<file path="config.mk">
export PLATFORM = ihp-sg13g2
export DESIGN_NAME = shift_sequencer
export DESIGN_NICKNAME = d
export VERILOG_FILES = /design/src/rtl/shift_sequencer.sv
export SDC_FILE = /design/constraint.sdc
export NUM_CORES = 1
export LEC_CHECK = 0
export ABC_AREA = 1
export BUFFER_PORTS_ARGS = -buffer_cell sg13g2_buf_2
export CAP_MARGIN = 40
export CORE_UTILIZATION = 42
export DETAILED_ROUTE_END_ITERATION = 10
export PLACE_DENSITY_LB_ADDON = 0.1
export RECOVER_POWER = 25
export SYNTH_ARGS = -nofsm -noshare
export SYNTH_HDL_FRONTEND = slang
export SYNTH_SLANG_ARGS = --single-unit
</file>
<file path="constraint.sdc">
create_clock -name clk -period 1.3 [get_ports clk]
set_input_delay 0.195 -clock clk [delete_from_list [all_inputs] [get_ports clk]]
set_output_delay 0.195 -clock clk [all_outputs]
set_load 0.005 [all_outputs]
</file>
<file path="src/rtl/shift_sequencer.sv">
// shift_sequencer: multi-cycle byte shift/rotate unit; ports clk, rst (async high), start/op/amount/din request in, busy/done/dout/carry/zero out
module shift_sequencer #(
  parameter int DW   = 8,
  parameter int CNTW = 3
) (
  input  logic            clk,
  input  logic            rst,
  input  logic            start,
  input  logic [2:0]      op,
  input  logic [CNTW-1:0] amount,
  input  logic [DW-1:0]   din,
  output logic            busy,
  output logic            done,
  output logic [DW-1:0]   dout,
  output logic            carry,
  output logic            zero
);
  typedef enum logic [1:0] {IDLE, SHIFT, DONE} state_t;
  state_t state_q, state_d;
  logic [DW-1:0] d_q, d_d, dout_q, dout_d, s;
  logic [2:0] op_q, op_d;
  logic [CNTW-1:0] cnt_q, cnt_d;
  logic carry_q, carry_d, zero_q, zero_d, sc;
  always_comb begin
    case (op_q)
      3'd0:    {sc, s} = {d_q[DW-1], d_q[DW-2:0], 1'b0};
      3'd1:    {sc, s} = {d_q[DW-1], d_q[DW-2:0], d_q[DW-1]};
      3'd2:    {sc, s} = {d_q[0], 1'b0, d_q[DW-1:1]};
      3'd3:    {sc, s} = {d_q[0], d_q[0], d_q[DW-1:1]};
      3'd5:    {sc, s} = {d_q[DW-1], d_q[DW-2:0], 1'b1};
      3'd6:    {sc, s} = {d_q[0], 1'b1, d_q[DW-1:1]};
      default: {sc, s} = {1'b0, d_q};
    endcase
  end
  always_comb begin
    state_d = state_q;
    d_d     = d_q;
    op_d    = op_q;
    cnt_d   = cnt_q;
    dout_d  = dout_q;
    carry_d = carry_q;
    zero_d  = zero_q;
    case (state_q)
      IDLE: if (start) begin
        d_d     = din;
        op_d    = op;
        cnt_d   = amount;
        state_d = (amount == '0) ? DONE : SHIFT;
        if (amount == '0) begin
          dout_d  = din;
          carry_d = 1'b0;
          zero_d  = (din == '0);
        end
      end
      SHIFT: begin
        d_d   = s;
        cnt_d = (cnt_q == CNTW'(1)) ? cnt_q : cnt_q - CNTW'(1);
        if (cnt_q == CNTW'(1)) begin
          state_d = DONE;
          dout_d  = s;
          carry_d = sc;
          zero_d  = (s == '0);
        end
      end
      default: state_d = IDLE;
    endcase
  end
  always_ff @(posedge clk or posedge rst) begin
    if (rst) begin
      state_q <= IDLE;
      d_q     <= '0;
      op_q    <= '0;
      cnt_q   <= '0;
      dout_q  <= '0;
      carry_q <= 1'b0;
      zero_q  <= 1'b0;
    end else begin
      state_q <= state_d;
      d_q     <= d_d;
      op_q    <= op_d;
      cnt_q   <= cnt_d;
      dout_q  <= dout_d;
      carry_q <= carry_d;
      zero_q  <= zero_d;
    end
  end
  assign busy  = (state_q != IDLE);
  assign done  = (state_q == DONE);
  assign dout  = dout_q;
  assign carry = carry_q;
  assign zero  = zero_q;
endmodule

</file>
==> Yosys cells after proc, flatten, opt, wreduce, memory -nomap -nowiden <==
Cells that the tools add are included.
{ "totals": {"regBits": 26, "latch_bits": 0, "ramBits": 0, "rom_bits": 0, "out_inout_bits": 12, "wordCells": 57, "mem_count": 0} }
{ "classes": {"n_addsub": 1, "mul": 0, "n_div": 0, "order_cmp": 0, "n_eq_ne": 12, "shifts": 0, "mux": 23, "n_bitwise": 0, "reduce_logical": 14} }
{ "op_table": {"columns": ["op", "count"], "rows": [
  ["$pmux 8 s6", 1],
  ["$mux 8", 4],
  ["$pmux 8 s2", 2],
  ["$logic_not 8->1", 2],
  ["$ne 2x2->1 const B", 4],
  ["$eq 3x1->1 const B", 2],
  ["$eq 3x2->1 const B", 2],
  ["$eq 3x3->1 const B", 2],
  ["$logic_not 3->1", 2],
  ["$mux 1", 6],
  ["$mux 2", 3],
  ["$mux 3", 2],
  ["$pmux 1 s2", 3],
  ["$pmux 3 s2", 1],
  ["$reduce_and 2->1", 3],
  ["$reduce_or 3->1", 2],
  ["$pmux 2 s2", 1],
  ["$reduce_and 4->1", 1],
  ["$reduce_bool 2->1", 2],
  ["$reduce_and 3->1", 1],
  ["$sub 3x1->3 const B", 1],
  ["$eq 2x1->1 const B", 1],
  ["$eq 2x2->1 const B", 1],
  ["$logic_not 2->1", 1]
]} }

==> Logic depth before layout (Yosys ltp) <==
Gate-level depths: netlist of run 1.
{ "logic_depth": {"ltp_word": 5, "depth_mapped": 10} }

==> Worst setup path after synthesis of run 1 <==
Ideal clock, no wire load.
{ "synth_path": {"kind": "register to register", "startpoint": "register state_q[0]", "endpoint": "register dout_q[7], in the netlist dout[7]", "t_arrival_ps": 847, "required_ps": 1180, "slack_ps": 333, "path_stages_with_launch": 9, "n_path_buf": 1, "synth_period_minus_slack_ps": 967, "cell_sequence": "dfrbpq_1 -> inv_4 -> nor2_2 -> inv_8 -> nor2_2 -> nor3_2 -> buf_8 -> nor2_2 -> a21oi_2"} }
{ "synth_via": {"elab_chain_len": 3, "word_cells_on_any_way": 8} }
{ "synth_rtl": {"columns": ["item", "line", "text"], "rows": [
  ["start: declaration", "19", "state_t state_q, state_d;"],
  ["start signal: assignment", "78", "state_q <= state_d;"],
  ["$eq 2x1->1 / $logic_not 2->1 (equally long branches)", "43", "case (state_q)"],
  ["$ne 2x2->1 (no line) / $reduce_bool 2->1 (equally long branches)", null, null],
  ["$reduce_and 4->1 (no line)", null, null],
  ["end signal: assignment", "82", "dout_q <= dout_d;"],
  ["end: declaration", "20", "logic [DW-1:0] d_q, d_d, dout_q, dout_d, s;"]
]} }
Parallel ways exist; a longest one is shown, timed or not.
A chain may end at the register's enable or synchronous reset.

==> Worst setup path in the final report of run 1 <==
{ "layout_path": {"startpoint": "register state_q[0]", "endpoint": "register dout_q[1], in the netlist dout[1]"} }
The elaborated chain is that of the path after synthesis.

==> results of run 1 <==
-- cell usage after synthesis --
| cell type | n |
|---|---|
| a21o_1 | 1 |
| a21oi_1 | 21 |
| a21oi_2 | 1 |
| a22oi_1 | 3 |
| buf_1 | 2 |
| buf_2 | 1 |
| buf_8 | 1 |
| dfrbpq_1 | 26 |
| inv_1 | 20 |
| inv_2 | 2 |
| inv_4 | 1 |
| inv_8 | 1 |
| nand2_1 | 31 |
| nand2_2 | 3 |
| nand2b_1 | 2 |
| nand3_1 | 10 |
| nand4_1 | 2 |
| nor2_1 | 34 |
| nor2_2 | 3 |
| nor2b_1 | 4 |
| nor3_1 | 2 |
| nor3_2 | 4 |
| nor4_1 | 1 |
| o21ai_1 | 17 |
-- state kept, by name (all words and copies together), names as in the netlist --
register  flops
carry         1
cnt_q         3
d_q           8
dout          8
op_q          3
state_q       2
zero          1
-- worst max-delay path: stages, from the launching register on --
cell and delay, ns:
dfrbpq_1 0.23, inv_4 0.04, nor2_2 0.12, buf_1 0.19, buf_1 0.19, nand2_1 0.08, o21ai_1 0.09, a21oi_1 0.11
-- placed cells by master, fill, tap and decap left out, drive strengths merged --
cell | netlist | routed
nand4 | 2 | 2
o21ai | 17 | 17
nor4 | 1 | 1
nand3 | 10 | 10
buf | 4 | 47
nor3 | 6 | 6
inv | 24 | 26
a21o | 1 | 1
nand2b | 2 | 2
nand2 | 34 | 34
dfrbpq | 26 | 26
nor2 | 37 | 37
nor2b | 4 | 4
a22oi | 3 | 3
a21oi | 22 | 22
-- cell families (layout without fill, tap and decap cells) --
| family | after synthesis | in the layout | synth area share, % |
|---|---|---|---|
| DFF | 26 | 26 | 47.6 |
| and+or+nand+nor | 96 | 96 | 29.8 |
| AOI/OAI and AO/OA | 43 | 43 | 15.1 |
| buffers and inverters | 28 | 73 | 7.46 |
-- through the flow --
| stage | instances | hold slack, ns | cell area (um2) |
|---|---|---|---|
| final | 238 | 0.178 | 3070 |
| after global placement | 231 | 0.291 | 2980 |
| after global routing | 238 | 0.164 | 3070 |
| after floorplan | 193 | 0.284 | 2680 |
| after CTS | 238 | 0.169 | 3070 |
| after detailed placement | 231 | 0.297 | 2980 |
-- routing by layer --
layer	global-route usage, %	up-vias	part of all wire, %
Metal1	-	738	-
Metal2	13.2	603	51
Metal3	10.8	12	49
Metal4	0	0	0.80
Metal5	0	-	0
-- how the worst min path moves through the flow --
| stage | from | end | depth (start not counted) |
|---|---|---|---|
| after floorplan | dout[4]$_DFFE_PP0P_ | dout[4]$_DFFE_PP0P_ | 2 |
| after global placement | dout[0]$_DFFE_PP0P_ | dout[0]$_DFFE_PP0P_ | 2 |
| after detailed placement | dout[5]$_DFFE_PP0P_ | dout[5]$_DFFE_PP0P_ | 2 |
| after CTS | op[1] | op_q[1]$_DFFE_PP0P_ | 3 |
| after global routing | op[1] | op_q[1]$_DFFE_PP0P_ | 3 |
| final | op[1] | op_q[1]$_DFFE_PP0P_ | 3 |
-- final cells by class --
| cell class | count | area, um2 |
|---|---|---|
| clock buffers | 5 | 72.6 |
| clock inverters | 2 | 10.9 |
| fillers | 373 | 2920 |
| inverters | 24 | 154 |
| multi-input cells | 139 | 1200 |
| flip-flops and latches | 26 | 1270 |
| repair buffers | 42 | 356 |
-- where the power goes --
group | total, W | switching, W | internal, W
clock network | 0.000316 | 0.000169 | 0.000147
registers | 0.00181 | 0.000198 | 0.00162
logic | 0.00153 | 0.000973 | 0.000561
total | 0.00366 | 0.00134 | 0.00232
==> reports/summary.md, run 1 <==
The number of max-cap violations is 0. Count of cells along the worst register-to-register path: 7. Entering global routing, the biggest net connects 9 pins.

The power per cell area was 1190 mW/mm2. The tools report the slack of the critical path as 0.128 ns. The total grt overflow is 0.

For the number of antenna violations at the first check in global routing, the log shows 0. After floorplanning, the core was sized to cover 0.00599 mm2. Once detailed placement completed, the half-perimeter wirelength came to 4350 um.

For the final database, setup skew stands at 0.00289 ns. In this run the clock root is driven by a buf_4. Once detail routing completed, the nets flagged for antenna violations numbered 0. The run gives 2660 um as the routed length on Metal2.

Setup repair after global routing left no endpoint under its margin. The synthesized area divided by synthesized cell count is 13.9 um2, and the worst path required time is 1.37 ns. Synthesis instantiated 24 different standard cells from the library. TritonCTS built the clock tree.

The total number of placement rows was 20. No sink is reached through more buffers than the 2 on the longest clock path. The total negative setup slack came out at 0 ns.

STA classifies the critical path endpoint as a flip-flop. The data arrival time of the critical path was 1.24 ns; the share of the clock period used by the worst path after layout was 90.1%. In this run, synthesis produced a sequential element count of 26. The synthesized netlist occupies a cell area of 0.00268 mm2. Timing endpoint of the critical path: dout[1]$_DFFE_PP0P_.

Summing over every cut layer, the via total after detailed routing is 1353. The logs give 29 for the number of I/O pins and 5 for the clock buffer count from CTS. After clock tree synthesis, the flow added hold-fix buffers numbering 0.

Summed over all nets, wire length on Metal4 after detailed routing comes to 42 um. The run finished with clean final reports. The run gives 1435 as the via count of the first global-routing pass. Critical path launch point: state_q[0]$_DFFE_PP0P_. Ranked by total cell area, the synthesized netlist is headed by dfrbpq_1 (48%), nor2_1 (9.2%), nand2_1 (8.4%). The reg2reg setup slack is 0.13 ns.

The final design utilization was 51.3%. The run gives 1 as the number of warnings reported in the yosys synthesis log. Category of the most critical setup path: reg2reg. The total power of the final layout came out at 0.00366 W. The number of iterations in the first detailed-routing pass came out at 4. The clock-pin slew reported for the worst setup and hold paths after clock tree synthesis is 0.05 ns.

The clock sink count is 26. The global placer's final weighted congestion was 0.530; the die area was 0.0132 mm2. Measured along the y axis, the die boundary spans 115 um. The synthesized design spends more area on one cell type than any other, namely dfrbpq_1. Clock latency on the worst-skew pair, taken at its later pin, is 0.19 ns. For the count of endpoints failing hold in the final timing report, the log shows 0. The area growth from synthesis to final layout was 14.7%; the maximum clock frequency was 853 MHz.

The number of nets in the synthesized netlist is 210. The tools report the reg-to-reg critical path startpoint as state_q[0]$_DFFE_PP0P_. The number of tap instances is 0, and the quantity of I/O buffers inserted on ports is 28. Sequential cells were found to cover 47.6% of the synthesized design area. For the finished layout, the period the worst path requires is 1.17 ns.

The share of synthesized area in the top cell type comes to 47.6%. The sort of element at the start of the critical path is a flip-flop. The number of instances in the synthesized netlist is 193.

The first routing iteration left 55 violations. The tools report the worst reg2reg path endpoint as dout[1]$_DFFE_PP0P_. The number of max-slew violations in the final report came out at 0. Actual slew at the worst max-slew pin: 0.241 ns. In this run the number of H-tree levels came out at 2.

The final layout contains 255 nets. The final layout contains routed wiring with a total length of 5260 um. In the final layout, the share of cells above drive strength 1 is 20.6%. The logs give 0 for the final setup violation count and 0 for the number of buffers added for setup after CTS.

0 antenna diodes ended up in the layout. Across the VDD grid, the largest voltage drop is 9.05 mV. The logs give 0 for the total of cells resized after clock tree synthesis and 2560 um for the wire length on Metal3. The max-fanout violation count was 0; the initial cell density of the core was 44.7%. Global routing consumed, over all layers together, 5.94% of the routing resources. The tightest min-delay check is of the in2reg type.

Tightest slew margin relative to the limit: 90.4%. The die outline width was 115 um. For this run, design rule violations remaining after detail routing come to 0.

Top fanout value on the critical path: 8. The number of vias per cell was 5.68; the routed wire length per instance was 22.1 um. At the placement stage, the worst setup path has a slack of 0.143 ns. The first-pass GRT wire length was 8470 um.

Standby leakage power: 193 nW.
Note: power is estimated with default switching activity, not from simulation.
==> inputs of run 2 (changes only) <==
- CORE_ASPECT_RATIO: unset -> 1.25
- PLACE_DENSITY: unset -> 0.73
- PLACE_DENSITY_LB_ADDON: 0.1 -> unset
- RECOVER_POWER: 25 -> 100
==> run 2 against run 1 <==
  * Worst setup slack worse by 0.0046 ns
  * Largest cell class unchanged
  * Critical endpoint unchanged
  * Via count decreased by 0.44%
  * Sequential share of layout area increased by 0.65 points
  * Count of clock-buffer cells in the layout unchanged
  * Combinational power fell by 7%
  * Highest routed layer unchanged
  * Cell count is 0.42% lower
==> reports/summary.md, run 2 (synthesis gave the netlist of run 1 again) <==
The global routing Metal3 resource utilization was 8.27%; the clock-pin slew reported for the worst setup and hold paths after clock tree synthesis was 0.05 ns. TritonCTS built the clock tree. The core footprint is 0.00618 mm2. Largest vdd supply drop: 8.37 mV. The logs give 850 MHz for the maximum clock frequency and 0.12 ns for the reg2reg setup slack. Global routing consumed, on the Metal4 layer, 0.141% of the routing resources. STA puts the critical path data arrival time at 1.25 ns. The final setup violation count is 0. The category of the most critical setup path is reg2reg. On the critical path the largest part of the delay comes from buffers and inverters. Global routing finished with a remaining overflow of 0.

The tools report the sort of element at the start of the critical path as a flip-flop. In this run the worst setup path terminates at dout[1]$_DFFE_PP0P_. The post-cts hold buffer count is 0, and the final critical delay including setup and external delays is 1.18 ns.

The slowest stage cell on the critical path is dfrbpq_1. The number of max-slew violations in the final report was 0; the quantity of I/O buffers inserted on ports was 28. In this run, the number of DRC markers left after iteration 0 of detailed routing was 73. CTS saw 26 sinks. For the max-fanout violation count, the log shows 0.

In this run the critical register-to-register path is launched from state_q[0]$_DFFE_PP0P_. Of the cells placed in the final design, the portion with a size suffix greater than 1 is 13.9%. Measured along the y axis, the die boundary spans 124 um. The total global-route track usage was 5.39%; the area growth from synthesis to final layout was 12.9%. The most numerous cell type found on the critical path is buf_1.

The final net count is 254, and the total negative setup slack is 0 ns. The post-route antenna net violation count was 0. The die covers 0.0132 mm2. The flow ran to the end, and the final reports show no timing, DRC or antenna violations. Counting buffers and inverters, the worst setup path is 7 cells deep. The clock root buffer was buf_4. Power per cell area: 1170 mW/mm2.

The standby leakage power was 204 nW. Setup repair after global routing left no endpoint under its margin. Across all layers, the routed design uses 1347 vias.

At the pin with the least slew margin, the transition time is 0.246 ns. The H-tree was split into 2 levels. The number of buffers and inverters on the critical path is 3. 29 I/O pins were placed.

The run gives 0 as the number of tap instances. The number of buffers added for setup after CTS is 0, and the share of the clock period used by the worst path after layout is 90.5%. Along the worst path, the maximum fanout reaches 8.

The tools report the endpoint class of the critical path as a flip-flop. The run gives 48.9% as the final design utilization. After detailed routing, the average wire length per cell comes to 20.0 um. In the routed design, unresolved DRC markers number 0. After global routing, the most crowded layer is Metal2.

Once detailed placement completed, the half-perimeter wirelength came to 3920 um. The die is 106 um wide. For the total detailed-routing wirelength, the log shows 4740 um. Across the routed clock network, the largest skew measured is 0.00143 ns. Measured in cells, the most critical reg-to-reg path has a length of 7. In this run the worst hold path is classified as in2reg. The logs give 0 for the count of endpoints failing hold in the final timing report and 0 for the number of max-cap violations. The signal on the critical path passes through inv_4 -> nor2_2 -> buf_1 -> buf_1 -> nand2_1 -> o21ai_1 -> a21oi_1. For the global placer's final weighted congestion, the log shows 0.497.

Leaving out fill and tap cells, the most frequent cells in the layout are nor2_1 (36), nand2_1 (32), dfrbpq_1 (26). The initialized floorplan defines 23 standard-cell rows. In this run, CTS created clock tree buffers numbering 5. Antenna cell count: 0. The later pin in the worst-skew pair is clocked with a latency of 0.20 ns. The logs give 1.38 ns for the worst path required time and 0 for the total of cells resized after clock tree synthesis. The number of antenna violations at the first check in global routing is 0, and the tightest slew margin relative to the limit is 90.2%. For this run, the slowest stage of the critical path takes 0.23 ns. The first global-routing pass estimated 7790 um of wire. In the routed layout, each cell is associated on average with a via count of 5.68.

The worst register-to-register path ends at dout[1]$_DFFE_PP0P_. The first detailed-routing pass ran for 4 iterations. Entering global routing, the biggest net connects 9 pins. Fill cells in the final layout number 398. For the initial cell density of the core, the log shows 43.3%.

For the via count of the first global-routing pass, the log shows 1350. The most common cell after layout, fill and taps aside was nor2_1. In this run the worst setup path begins at state_q[0]$_DFFE_PP0P_. For the global-route Metal2 utilization, the log shows 13.6%. The clock passes through at most 2 buffers.
run 2: cell count changes in the layout (fill, tap and decap cells not counted):
cell	change
nor3_2	-1
buf_1	+10
nand2_2	-1
buf_2	-11
nor3_1	+1
inv_1	+1
inv_2	-1
nand2_1	+1
nor2_2	-2
nor2_1	+2
run 2: worst min-delay path by stage:
stage,from,to,slack (ns),cells after the start
finish,op[1],op_q[1]$_DFFE_PP0P_,0.18,3
CTS,op[1],op_q[1]$_DFFE_PP0P_,0.17,3
detailed placement,dout[6]$_DFFE_PP0P_,dout[6]$_DFFE_PP0P_,0.29,2
global placement,dout[6]$_DFFE_PP0P_,dout[6]$_DFFE_PP0P_,0.29,2
floorplan,dout[4]$_DFFE_PP0P_,dout[4]$_DFFE_PP0P_,0.28,2
global route,op[1],op_q[1]$_DFFE_PP0P_,0.16,3
run 2: worst reg2reg max path: cells and delay by family (launching register included):
family / cells / stage delay [ns]
flops: 1 / 0.23
simple gates: 2 / 0.26
buf+inv: 3 / 0.40
compound gates: 2 / 0.16
run 2: per-stage QoR:
step	cells	hold slack, ns	total power (W)	area, um2	worst slack (ns)
floorplan	193	0.284	0.00286	2680	0.333
global placement	230	0.291	0.00328	2980	0.145
detailed placement	230	0.293	0.00330	2980	0.128
CTS	237	0.173	0.00362	3060	0.114
global route	237	0.165	0.00384	3020	0.0141
finish	237	0.175	0.00354	3020	0.123
run 2: area by class of cell:
| cell class | count | area (um2) | share of cell area [%] |
|---|---|---|---|
| inverters | 24 | 152 | 5.04 |
| clock buffers | 5 | 72.6 | 2.40 |
| flip-flops and latches | 26 | 1270 | 42.1 |
| repair buffers | 41 | 328 | 10.9 |
| clock inverters | 2 | 10.9 | 0.360 |
| multi-input cells | 139 | 1180 | 39.2 |
run 2: report_power, final:
part           switching, W  internal (W)  total (W)
Sequential         0.000182       0.00162    0.00180
Combinational      0.000908      0.000519    0.00143
Clock              0.000168      0.000147   0.000315
run 2: routing by layer:
metal	share of wire, %	up-vias	wire (um)
Metal3	41	22	1960
Metal1	-	738	-
Metal5	0	-	0
Metal4	2.5	0	117
Metal2	56	587	2660
==> inputs of run 3 (changes only) <==
- BUFFER_PORTS_ARGS: -buffer_cell sg13g2_buf_2 -> unset
- DONT_BUFFER_PORTS: unset -> 1
- PLACE_DENSITY: 0.73 -> 0.68
- clock period: 1.3 -> 1.15 ns (I/O delays scaled with it)
==> run 3 against run 2 <==
  * Via count fell by 2.4%
  * Critical path type unchanged
  * Critical path depth grew 3
  * Sequential share of layout area up 1.7 points
==> reports/summary.md, run 3 (synthesis gave the netlist of run 1 again) <==
The switching power of the nets is 0.00150 W. The power per cell area was 1430 mW/mm2; the number of H-tree branching levels was 2. Across all setup checks in the final design, the least slack found is 0.0996 ns. In the layout the commonest cells are nor2_1 (33), nand2_1 (30), dfrbpq_1 (24).

The worst setup path is launched from a flip-flop. The internal power of the cells totals 0.00265 W. The worst-case IR drop observed on VDD is 8.34 mV. The quantity of I/O buffers inserted on ports is 0, and the number of max-slew violations in the final report is 0.

STA classifies the critical path endpoint as a flip-flop. TritonCTS built the clock tree. Compared with the post-synthesis result, the final layout area differs by 8.88%. Via count of the first global-routing pass: 1345. The clock-pin slew reported for the worst setup and hold paths after clock tree synthesis is 0.05 ns, and the number of vias per cell is 6.06. Net switching is 36.2% of the power.

The run gives 9 as the largest net degree at the start of global routing. For the core footprint, the log shows 0.00618 mm2. For this design the static power due to leakage is 210 nW. Of the cells placed in the final design, the portion with a size suffix greater than 1 is 14.7%. The first global-routing pass estimated 8130 um of wire. The number of fill cells came out at 402.

The run gives 0 as the total DRC errors in the routed layout. 0 antenna diodes ended up in the layout. The clock sink count is 26. The first TritonRoute pass finished after 5 iterations. The initial utilization of the core area, before any placement, comes to 43.3%. The final setup violation count is 0. The category of the most critical setup path is reg2reg.

The final net count is 234. The worst-case clock buffer depth was 2; the post-cts hold buffer count was 0. Once detail routing completed, the nets flagged for antenna violations numbered 0.

Across the placement rows, the number of tap cells is 0. The clock arrives with 0.00303 ns of skew. Measured against its own limit, the worst slew margin works out to 90.6%. The run gives 8.8% as the relative contribution of the clock network to total power.

Of the available clock period, the critical path in the final layout requires 91.3%. For the max-fanout violation count, the log shows 0. The worst hold path belongs to the class in2reg. From bottom edge to top edge, the die measures 124 um.

The number of antenna violations at the first check in global routing was 0. The number of max-cap violations was 0. The maximum clock frequency is 952 MHz, and the insertion delay of the later-clocked pin in the worst-skew pair is 0.20 ns.

The number of I/O pins is 29, and the portion of total power attributed to sequential cells is 50.1%. Leaving out fill and tap cells, the most frequent cell in the layout is nor2_1. The logs give 0.0132 mm2 for the die area and 41.1% for the proportion of power drawn by combinational gates. The final route contains 1314 vias.

The die outline width is 106 um, and the worst-case setup slack after placement is 0.0200 ns. In the global route stage, overall resource usage came out at 5.73%. The global placer's final weighted congestion came out at 0.480. The flow ran to the end, and the final reports show no timing, DRC or antenna violations. Of all nets on the critical path, the largest fanout is 7. The routed wire length per instance came out at 23.3 um. The count of endpoints failing hold in the final timing report was 0; the clock buffer count from CTS was 5. Data arrives at the worst endpoint at 1.13 ns. The total detailed-routing wirelength was 5050 um. After the first detailed-routing iteration, the DRC count stood at 61. In this run the core area contains 23 standard-cell rows. For the pin with the worst max-slew slack, the measured transition is 0.237 ns. Summed over all layers, the global routing overflow is 0. The tools report the worst path required time as 1.23 ns. Final critical delay including setup and external delays: 1.05 ns.

Detailed placement finished with a half-perimeter wire length of 4030 um. The tree is rooted in a buf_4. For this run, the share of the core covered by cells in the final layout is 47.2%.
[run 3: final timing paths]
| check | start | endpoint | slack, ns | cells after the start |
|---|---|---|---|---|
| worst min register to register | dout[5]$_DFFE_PP0P_ | dout[5]$_DFFE_PP0P_ | 0.32 | 2 |
| worst max register to register | op_q[0]$_DFFE_PP0P_ | d_q[7]$_DFFE_PP0P_ | 0.1 | 10 |
| worst max-delay path | op_q[0]$_DFFE_PP0P_ | d_q[7]$_DFFE_PP0P_ | 0.1 | 10 |
| max in group asynchronous | rst | d_q[4]$_DFFE_PP0P_ | 0.63 | 2 |
| min in group asynchronous | rst | d_q[6]$_DFFE_PP0P_ | 0.22 | 1 |
| worst min-delay path | op[2] | op_q[2]$_DFFE_PP0P_ | 0.09 | 2 |
[run 3: timing repair]
item | CTS | global route
endpoints found under the setup margin | 0 | 18
resized for setup | 0 | 10
setup buffers | 0 | 1
[run 3: power groups by stage]
| stage | logic [W] | clock network (W) | registers [W] |
|---|---|---|---|
| 5_1_grt | 0.00196 | 0.000408 | 0.00213 |
| 3_5_place_dp | 0.00166 | 0 | 0.00209 |
| 2_1_floorplan | 0.00123 | 0 | 0.00201 |
| 6_report | 0.00171 | 0.000367 | 0.00208 |
| 3_3_place_gp | 0.00164 | 0 | 0.00209 |
| 4_1_cts | 0.00167 | 0.000372 | 0.00207 |
[run 3: metal layers]
metal	GRT usage (%)	up-vias	routed length (um)
Metal1	-	701	-
Metal2	15.4	597	2970
Metal3	8.22	16	1980
Metal4	0	0	100
Metal5	0	-	0
[run 3: final cells by class]
type                            count  area, um2  area share [%]
Clock buffer                        5       72.6            2.49
Clock inverter                      2       10.9           0.374
Inverter                           24        154            5.29
Multi-Input combinational cell    139       1220            42.0
Sequential cell                    26       1280            43.8
Timing Repair Buffer               21        176            6.04
[run 3: stage by stage]
step                power (W)  hold WS, ns  cells  setup TNS (ns)  area (um2)
floorplan             0.00324        0.284    193               0        2680
global placement      0.00373        0.290    209               0        2790
detailed placement    0.00374        0.291    209               0        2790
CTS                   0.00411       0.0827    216               0        2880
global route          0.00449       0.0785    217        -0.00521        2910
finish                0.00416       0.0867    217               0        2910
[run 3: worst max-delay path, cell delays in order, from the launching register on]
cell	delay, ns
dfrbpq_2	0.22
inv_1	0.06
nand2_2	0.08
nand2_2	0.05
nand2_2	0.10
inv_1	0.07
nand2_1	0.05
nand2_1	0.06
buf_1	0.07
a21oi_1	0.09
a21oi_1	0.08
